===== src/rtl/toggle_job_arbiter.sv =====
// Round-robin arbiter that shares one periodic toggle engine between NREQ requesters.
// A granted job toggles status N times, one toggle every P+1 cycles, then pulses done.
module toggle_job_arbiter #(
  parameter int NREQ = 4,
  parameter int CW   = 8,
  parameter int NW   = 8,
  parameter int IDW  = (NREQ > 1) ? $clog2(NREQ) : 1
) (
  input  logic                 clk,
  input  logic                 rst_n,
  input  logic [NREQ-1:0]      req,
  input  logic [NREQ*CW-1:0]   req_period,
  input  logic [NREQ*NW-1:0]   req_count,
  input  logic                 abort,
  output logic [NREQ-1:0]      ack,
  output logic [NREQ-1:0]      done,
  output logic                 status,
  output logic                 busy,
  output logic [IDW-1:0]       owner,
  output logic [1:0]           state_dbg
);

  // Handshake: a requester holds req and its period/count slices stable until its
  // one-cycle ack pulse, then drops req; dropping req before ack withdraws the request.

  typedef enum logic [1:0] {
    IDLE = 2'd0,
    RUN  = 2'd1,
    DONE = 2'd2
  } state_t;

  state_t          state_q, state_d;
  logic [IDW-1:0]  last_q, last_d, owner_d;
  logic [CW-1:0]   period_q, period_d, cnt_q, cnt_d;
  logic [NW-1:0]   rem_q, rem_d;
  logic [NREQ-1:0] ack_d, done_d;
  logic            status_d, busy_d;
  logic            grant_found;
  logic [IDW-1:0]  grant_idx, cand_idx;

  assign state_dbg = state_q;

  // First pending request after the last grant, wrapping at NREQ.
  always_comb begin : rr_search
    grant_found = 1'b0;
    grant_idx   = '0;
    cand_idx    = '0;
    for (int k = 1; k <= NREQ; k++) begin
      cand_idx = IDW'((int'(last_q) + k) % NREQ);
      if (!grant_found && req[cand_idx]) begin
        grant_found = 1'b1;
        grant_idx   = cand_idx;
      end
    end
  end

  always_comb begin : next_state_logic
    state_d  = state_q;
    last_d   = last_q;
    owner_d  = owner;
    period_d = period_q;
    cnt_d    = cnt_q;
    rem_d    = rem_q;
    ack_d    = '0;
    done_d   = '0;
    status_d = status;
    unique case (state_q)
      IDLE: begin
        if (grant_found) begin
          owner_d         = grant_idx;
          last_d          = grant_idx;
          period_d        = req_period[grant_idx*CW +: CW];
          rem_d           = req_count[grant_idx*NW +: NW];
          cnt_d           = '0;
          ack_d[grant_idx] = 1'b1;
          state_d         = (rem_d == '0) ? DONE : RUN;
        end
      end
      RUN: begin
        if (abort) begin
          state_d  = IDLE;
          status_d = 1'b0;
        end else if (cnt_q == period_q) begin
          cnt_d    = '0;
          status_d = ~status;
          rem_d    = rem_q - 1'b1;
          if (rem_q == NW'(1)) begin
            state_d        = DONE;
            done_d[owner]  = 1'b1;
          end
        end else begin
          cnt_d = cnt_q + 1'b1;
        end
      end
      DONE: begin
        // A zero-count job enters DONE with ack still high; its done pulse follows.
        if (ack != '0) begin
          done_d[owner] = 1'b1;
        end else begin
          state_d = IDLE;
        end
      end
      default: state_d = IDLE;
    endcase
    busy_d = (state_d != IDLE);
  end

  always_ff @(posedge clk or negedge rst_n) begin
    if (!rst_n) begin
      state_q  <= IDLE;
      last_q   <= IDW'(NREQ - 1);
      owner    <= '0;
      period_q <= '0;
      cnt_q    <= '0;
      rem_q    <= '0;
      ack      <= '0;
      done     <= '0;
      status   <= 1'b0;
      busy     <= 1'b0;
    end else begin
      state_q  <= state_d;
      last_q   <= last_d;
      owner    <= owner_d;
      period_q <= period_d;
      cnt_q    <= cnt_d;
      rem_q    <= rem_d;
      ack      <= ack_d;
      done     <= done_d;
      status   <= status_d;
      busy     <= busy_d;
    end
  end

endmodule


===== config.mk =====
export PLATFORM = ihp-sg13g2
export DESIGN_NAME = toggle_job_arbiter
export DESIGN_NICKNAME = d
export VERILOG_FILES = /design/src/rtl/toggle_job_arbiter.sv
export SDC_FILE = /design/constraint.sdc
export NUM_CORES = 1
export LEC_CHECK = 0
export ABC_AREA = 0
export BUFFER_PORTS_ARGS = -buffer_cell sg13g2_buf_2
export CAP_MARGIN = 5
export CORE_MARGIN = 30
export CORE_UTILIZATION = 55
export CTS_BUF_LIST = sg13g2_buf_2 sg13g2_buf_4 sg13g2_buf_8
export DETAILED_ROUTE_END_ITERATION = 16
export PLACE_DENSITY_LB_ADDON = 0.05
export SLEW_MARGIN = 20
export SYNTH_ARGS = -nofsm -noshare
export SYNTH_HDL_FRONTEND = slang
export SYNTH_SLANG_ARGS = --single-unit

===== constraint.sdc =====
create_clock -name clk -period 3 [get_ports clk]
set_input_delay 0.75 -clock clk [delete_from_list [all_inputs] [get_ports clk]]
set_output_delay 0.75 -clock clk [all_outputs]
set_load 0.005 [all_outputs]

# --- Yosys cells after proc, flatten, opt, wreduce, memory -nomap -nowiden ---
# Cells that the tools add are included.
# Widths: inputs -> output; s select.
word_totals:
  register_bits: 40
  input_bits: 71
  output_inout_bits: 14
  wordCells: 96
op_classes:
  addsub: 6
  order_cmp: 8
  n_eq_ne: 7
  n_shift: 2
  n_mux: 44
  bitwise: 1
  reduce_logical: 18
op_table:
  columns: ["op", "n"]
  rows:
  - ["$shiftx 32x6->8", 2]
  - ["$mux 8", 6]
  - ["$pmux 8 s2", 2]
  - ["$mux 4", 6]
  - ["$mux 2", 10]
  - ["$lt 2x3->1 const B", 6]
  - ["$mux 1", 12]
  - ["$add 8x1->8 const B", 1]
  - ["$bmux 1 s2", 4]
  - ["$eq 8x1->1 const B", 1]
  - ["$eq 8x8->1", 1]
  - ["$logic_not 8->1", 1]
  - ["$pmux 4 s2", 1]
  - ["$sub 8x1->8 const B", 1]
  - ["$ne 2x2->1 const B", 3]
  - ["$pmux 2 s3", 1]
  - ["$reduce_bool 2->1", 3]
  - ["$logic_and 1x1->1", 5]
  - ["$add 2x1->2 const B", 2]
  - ["$add 2x2->2 const B", 2]
  - ["$demux 1 s2", 2]
  - ["$ge 2x1->1 const B", 2]
  - ["$reduce_and 2->1", 2]
  - ["$reduce_and 4->1", 1]
  - ["7 further kinds", 9]

# --- Longest topological paths before layout ---
# Gate-level depths: netlist (run 1).
logic_depth:
  depth_word: 19
  mapped_depth: 9
  depth_no_buf: 6

# --- Worst setup path after synthesis (run 1) ---
# No wires, ideal clock.
synth_timing:
  path_kind: "input to register"
  start: "in req[1]"
  end: "reg period_q[1]"
  setup_time_ps: 122
  arrival_time_ps: 1567
  required_time_ps: 2878
  setup_slack_ps: 1312
  path_stages: 7
  n_path_buf: 2
  path_cell_list: "nor2_1 -> nor2_1 -> a221oi_1 -> buf_2 -> buf_4 -> mux4_1 -> mux2_1"
synth_between:
  elab_chain_cells: 13
  elab_cells_between_ends: 24
  cone_classes: "shift (1); mux (16); reduce/logical (7)"
synth_rtl:
  columns: ["element", "line", "rtl"]
  rows:
  - ["from (decl)", "11", "input logic [NREQ-1:0] req,"]
  - ["$bmux 1 s2", "50", "if (!grant_found && req[cand_idx]) begin"]
  - ["$mux 1 (implied by the code)", "50", null]
  - ["$mux 1", "50", null]
  - ["$logic_not 1->1", "50", null]
  - ["$logic_and 1x1->1", "50", null]
  - ["$mux 1", "50", null]
  - ["$logic_not 1->1", "50", null]
  - ["$logic_and 1x1->1", "50", null]
  - ["$mux 1", "50", null]
  - ["$logic_not 1->1", "50", null]
  - ["$logic_and 1x1->1", "50", null]
  - ["$mux 2 or $mux 1 (tied branches)", "50", null]
  - ["$shiftx 32x6->8 or $reduce_and 2->1 (tied branches)", null, null]
  - ["to (signal assigned)", "124", "period_q <= period_d;"]
  - ["to (decl)", "34", "logic [CW-1:0] period_q, period_d, cnt_q, cnt_d;"]
# Parallel ways exist; a longest one is shown, timed or not. The select of a mux whose other input is x is not followed.
# A chain may end at the register's enable or synchronous reset.

# --- Final worst setup path (run 1) ---
layout_timing:
  start: "in req[1]"
  end: "reg period_q[5]"
# Same word-level chain as after synthesis.

==> metrics.yaml, run 1 <==
status: "complete, no violations"
synth_top_cell_by_area: "dfrbpq_1"
rsz0062_at_grt: "false"
insertedDiodeCount: 0
cts_resized: 0
synth_ff_type: "dfrbpq_1"
clk_pin_slew_worst_paths_ns: 0.04
syn_area_per_cell_sq_um: 19.13
die_h_um: 150.0
numCtsBuffers: 9
worst_path_largest_cell_delay_ns: 0.44
yosys_warnings: 1
slew_viol_final: 0
crit_type: "input pin to register"
syn_nets: 304
ant_nets: 0
layout_commonest_cell: "buf_2"
ff2ff_setup_slack_ns: 1.45
clk_path_buf_depth: 2
globalRouteOverflowTotal: 0
yosysUniqueCellTypes: 35
required_ns: 3.11
powerDensity_nw_per_um2: 397.6
cp_max_fo: 8
hp-class: "register to register"
cp-end-kind: "register"
dr.pass1.iters: 4
power_mw: 2.130
fin_cells: 333
arrival_ns: 2.08
dp_hpwl_um: 8843
grt_usage_pct: 6.352
slew_headroom_pct: 79.50
floorplan.initialDensity_pct: 57.13
final_util_pct: 68.64
cts_root_buffer: "buf_4"
totalWireLength_um: 10450
place_area_sq_um: 5225
leakagePower_nw: 182.4
ir_drop_mv: 3.190
drv_cap: 0
place_congestion: 0.6021
drc: 0
cts_tree: "built"
reg2reg_depth: 7
min_period_ns: 1.972
dp_cells: 324
antenna_found_initial: 0
portBuffers: 84
drt_iter0_drc: 110
rows: 23
coreArea_sq_um: 7804
drt-vias-per-instance: 6.324
cp-start-kind: "input pin"
syn_to_final_growth_pct: 20.15
final_area_sq_um: 5356
cp_slowest_cell: "a221oi_1"
die_w_um: 150.0
wl_per_cell_um: 31.38
setup_tns_ns: 0
drv_fanout: 0
synth.area.top_cells: "dfrbpq_1 (44%), mux4_1 (14%), mux2_1 (5.3%)"
skew_ns: 0.005859
grt_max_degree: 9
setup_viol: 0
grt_pass1_vias: 2275
dieArea_sq_um: 22510
hold_viol_final: 0
seq_area_frac_synth_pct: 43.96
clk_latency_ns: 0.23
crit_chain: "buf_2, nor2_1, nor2_1, a221oi_1, buf_2, buf_1, mux4_1, mux2_1"
ys_seq_elements: 40
grt_pass1_wl_um: 15270
worst_pin_slew_ns: 0.5141
hold_buffers: 0
cts_sinks: 40
layout.nets: 406
netlist.area_leader.share_pct: 43.96
post-route-period-util_pct: 65.73
cts_htree_levels: 3
vias: 2106
worstHoldPathCells: 1
layout_common_cells: "buf_2 (86), dfrbpq_1 (40), nor2_1 (18)"
syn_inst: 233
postCtsSetupBuffers: 0
ios: 85
syn_area_sq_um: 4458
tap-cell-count: 0
fmax_mhz: 507.1
post_route_cells_drive_above_1_share_pct: 31.83
[worst paths after layout]
check / startpoint / to
max: req[1] / period_q[5]
min: owner[1] / done[1]
min in group asynchronous: rst_n / rem_q[1]
min reg2reg: owner[1] / done[1]
max in group asynchronous: rst_n / cnt_q[1]
max reg2reg: state_dbg[0] / cnt_q[7]
[worst max-delay path: cells and delay by family]
| kind | cells | cell delay [ns] |
|---|---|---|
| buffers and inverters | 3 | 0.53 |
| AND/OR/NAND/NOR | 2 | 0.10 |
| AO/OA/AOI/OAI | 1 | 0.44 |
| multiplexers | 2 | 0.26 |
[flip-flops by register name, indices dropped and copies added, names as in the netlist]
name	flops
ack	4
busy	1
cnt_q	8
done	4
last_q	2
owner	2
period_q	8
rem_q	8
state_dbg	2
status	1
[synth_stat cells, types with 3 or more instances]
cell and number:
a21oi_1 3, nand3_1 9, nor2_2 3, nor4_2 3, inv_1 14, nor2b_1 3
nor4_1 13, a22oi_1 3, mux4_1 16, buf_1 3, mux2_1 13, and2_1 3
a21o_1 4, nor3_1 10, dfrbpq_1 40, nor2_1 18, xnor2_1 3, nand2b_1 3
buf_4 4, xor2_1 13, nand4_1 4, o21ai_1 14, nand2_1 16
[area by class of cell]
type	instances	area, sq um
Multi-Input combinational cell	169	2301
Clock buffer	9	130.6
Sequential cell	40	1960
Fill cell	387	2448
Timing Repair Buffer	101	889.1
Inverter	14	76.20
[through the flow]
stage / setup slack (ns) / hold WS [ns]
floorplan: 1.312 / 0.2720
global placement: 0.7956 / 0.2728
detailed placement: 0.7790 / 0.2869
CTS: 1.031 / 0.2965
global route: 0.9058 / 0.3136
finish: 1.028 / 0.3025
[per-layer routing]
metal | GRT usage [%] | wire [um]
Metal5 | 0 | 0
Metal2 | 14.91 | 5235
Metal3 | 10.91 | 5116
Metal4 | 0 | 97
[kinds of logic (layout without fill, tap and decap cells)]
| kind of cell | after synthesis | in the layout | synth area share, % |
|---|---|---|---|
| DFF | 40 | 40 | 43.96 |
| muxes | 29 | 29 | 18.97 |
| buffers and inverters | 24 | 124 | 4.436 |
| and+or+nand+nor | 96 | 96 | 20.80 |
| AOI/OAI and AO/OA | 28 | 28 | 6.632 |
| xor gates and xnor gates | 16 | 16 | 5.210 |
[where the power goes]
part	internal (mW)	switching, mW
registers	0.991	0.109
clock network	0.110	0.114
logic	0.438	0.367
Power figures use the tool's default switching activity.
==> run 2: changes to the inputs <==
ABC_AREA = 1   (was 0)
clock period = 1.95 ns   (was 3 ns; I/O delays follow)
==> run 2 against run 1 <==
Non-clock buffer count up 16. Via count up 27%. Global-route usage up 0.085 points. Clock skew about the same. Critical path depth up 8. Sequential cell count unchanged. Routed wire length up 11%. Synthesized area up 6.8%. Synthesized cell count up 56%. Sequential share of layout area down 2.7 points. Die area up 4.0%.
==> metrics.yaml, run 2 <==
cp-end-kind: "register"
status: "complete, no violations"
numCtsBuffers: 9  # unchanged
synth_ff_type: "dfrbpq_1"
layout.nets: 549  # +35%
yosys_warnings: 1  # unchanged
drv_fanout: 0  # unchanged
rsz0062_at_grt: "false"
dp_cells: 464  # +43%
cts_sinks: 40  # unchanged
wl_metal2_um: 5463  # +4.4%
syn_area_per_cell_sq_um: 13.11  # -31%
cts_root_buffer: "buf_4"
floorplan.initialDensity_pct: 56.63  # -0.50 points
required_ns: 2.05  # -1.06 ns
synth_most_common_cell: "nand2_1"
skew_ns: 0.005397  # -0.0004617 ns
fill_cells: 432  # +12%
ys_seq_elements: 40  # unchanged
wl_metal4_um: 236  # +140%
min_period_ns: 1.758
coreArea_sq_um: 8404  # +7.7%
yosysUniqueCellTypes: 28  # -20%
syn_to_final_growth_pct: 21.39
ant_nets: 0  # unchanged
metal3_length_um: 5855  # +14%
synth.area.top_cells: "dfrbpq_1 (41%), nand2_1 (14%), nor2_1 (6.7%)"
antenna_found_initial: 0  # unchanged
post-route-period-util_pct: 90.14
drc: 0  # unchanged
grt_max_degree: 9  # unchanged
place_congestion: 0.6121  # +1.7%
hold_viol_final: 0  # unchanged
tap-cell-count: 0  # unchanged
fmax_mhz: 568.9
worst_pin_slew_ns: 0.2650  # -0.2491 ns
synth_top_cell_by_area: "dfrbpq_1"
syn_area_sq_um: 4759  # +6.8%
fin_cells: 476  # +43%
syn_inst: 363  # +56%
grt_pass1_wl_um: 16950  # +11%
layout_common_cells: "nand2_1 (94), buf_2 (85), nor2_1 (44)"
vias: 2684  # +27%
cp-startpoint: "last_q[0]"
cp_max_fo: 8  # unchanged
ys_top_cells_by_count: "nand2_1 (94), nor2_1 (44), dfrbpq_1 (40), inv_1 (30), nand3_1 (23)"
totalWireLength_um: 11560  # +11%
clk_latency_ns: 0.22  # about the same
insertedDiodeCount: 0  # unchanged
slew_headroom_pct: 89.43  # +9.9 points
die_h_um: 153.0  # +2.0%
cts_tree: "built"
clk_pin_slew_worst_paths_ns: 0.04  # about the same
arrival_ns: 1.86  # -0.22 ns
dr.pass1.iters: 4  # unchanged
setup_viol: 0  # unchanged
drt-vias-per-instance: 5.639  # -11%
dp_hpwl_um: 9873  # +12%
seq_area_frac_synth_pct: 41.18  # -2.8 points
drv_cap: 0  # unchanged
cts_htree_levels: 3  # unchanged
worstHoldStart: "owner[0]"
cp-start-kind: "register"
dieArea_sq_um: 23420  # +4.0%
reg2reg_from: "last_q[0]"
netlist.area_leader.share_pct: 41.18  # -2.8 points
syn_nets: 434  # +43%
ios: 85  # unchanged
top_regs: "cnt_q (8), period_q (8), rem_q (8)"
post_route_cells_drive_above_1_share_pct: 23.74  # -8.1 points
clk_path_buf_depth: 2  # unchanged
grt_pass1_vias: 2658  # +17%
portBuffers: 84  # unchanged
setup_tns_ns: 0  # unchanged
crit_type: "register to register"
slew_viol_final: 0  # unchanged
wl_per_cell_um: 24.28  # -23%
grt_usage_pct: 6.437  # +0.085 points
fin_hold_ws_ns: 0.2879  # -0.01454 ns
drt_iter0_drc: 145  # +32%
hp-class: "register to register"
globalRouteOverflowTotal: 0  # unchanged
layout_commonest_cell: "nand2_1"
die_w_um: 153.0  # +2.0%
rows: 24  # +4.3%
==> run 2: cell types whose count changed after synthesis, moves of 14 or more <==
cell	previous run	this run
nand2_1	16	94
nor2_1	18	44
a21oi_1	3	19
inv_1	14	30
mux4_1	16	0
nand3_1	9	23
==> run 2: timing repair <==
| item | in CTS | in global routing |
|---|---|---|
| endpoints found under the hold margin | 0 | 0 |
| setup buffers | 0 | 3 |
| setup endpoints to repair | 0 | 13 |
| gates resized for setup | 0 | 2 |
| hold buffers | 0 | 0 |
==> run 2: worst max-delay path, cell delays in order (launching register included) <==
cell and delay (ns):
dfrbpq_1 0.26, buf_4 0.16, nand2_1 0.05, nand2_1 0.08
nand2_1 0.10, nand2_1 0.07, nand2_1 0.08, nand3_1 0.07
nand2_2 0.10, buf_1 0.14, nand3_1 0.06, nand2_1 0.06
nor2_1 0.13, nand2_2 0.08, nor2_2 0.07, nand3_1 0.08
nand2b_1 0.05
==> run 2: metal layers <==
metal | vias to the layer above | track usage, % | part of all wire, %
Metal5 | - | 0 | 0
Metal4 | 0 | 0 | 2.0
Metal3 | 49 | 11.39 | 51
Metal2 | 1184 | 14.68 | 47
Metal1 | 1451 | - | -
==> run 2: final cells by class <==
cell class / instances / area (sq um) / share of cell area, %
Multi-Input combinational cell: 278 / 2439 / 42.21
Sequential cell: 40 / 1960 / 33.92
Timing Repair Buffer: 117 / 1067 / 18.47
Clock buffer: 9 / 130.6 / 2.261
Inverter: 32 / 181.4 / 3.141
==> run 2: worst paths after layout <==
check	to	slack, ns	depth (start not counted)
max in group asynchronous	period_q[2]	0.98	3
setup reg to reg	state_dbg[1]	0.19	16
hold reg to reg	done[2]	0.29	1
setup / recovery	state_dbg[1]	0.19	16
hold / removal	done[2]	0.29	1
min in group asynchronous	rem_q[3]	0.51	1
==> run 2: cell families (layout without fill, tap and decap cells) <==
kind of cell              after synthesis  after routing  synth area share, %
DFF                                    40             40                41.18
and+or+nand+nor                       207            207                34.96
xor gates and xnor gates               14             14                4.270
buffers and inverters                  45            158                7.588
AOI/OAI and AO/OA                      57             57                12.00
==> run 2: per-stage QoR <==
stage	instance area [sq um]	util [%]	setup WS, ns
6_report	5777	68.74	0.1922
5_1_grt	5777	68.74	0.01294
4_1_cts	5724	68.11	0.09936
3_5_place_dp	5594	66.56	0.01182
3_3_place_gp	5594	66.56	0.04422
2_1_floorplan	4759	-	0.2975
Power of run 2 is left out: the tool's default activity adds up to more than one toggle a clock period on the data nets, which glitch-free logic cannot reach.
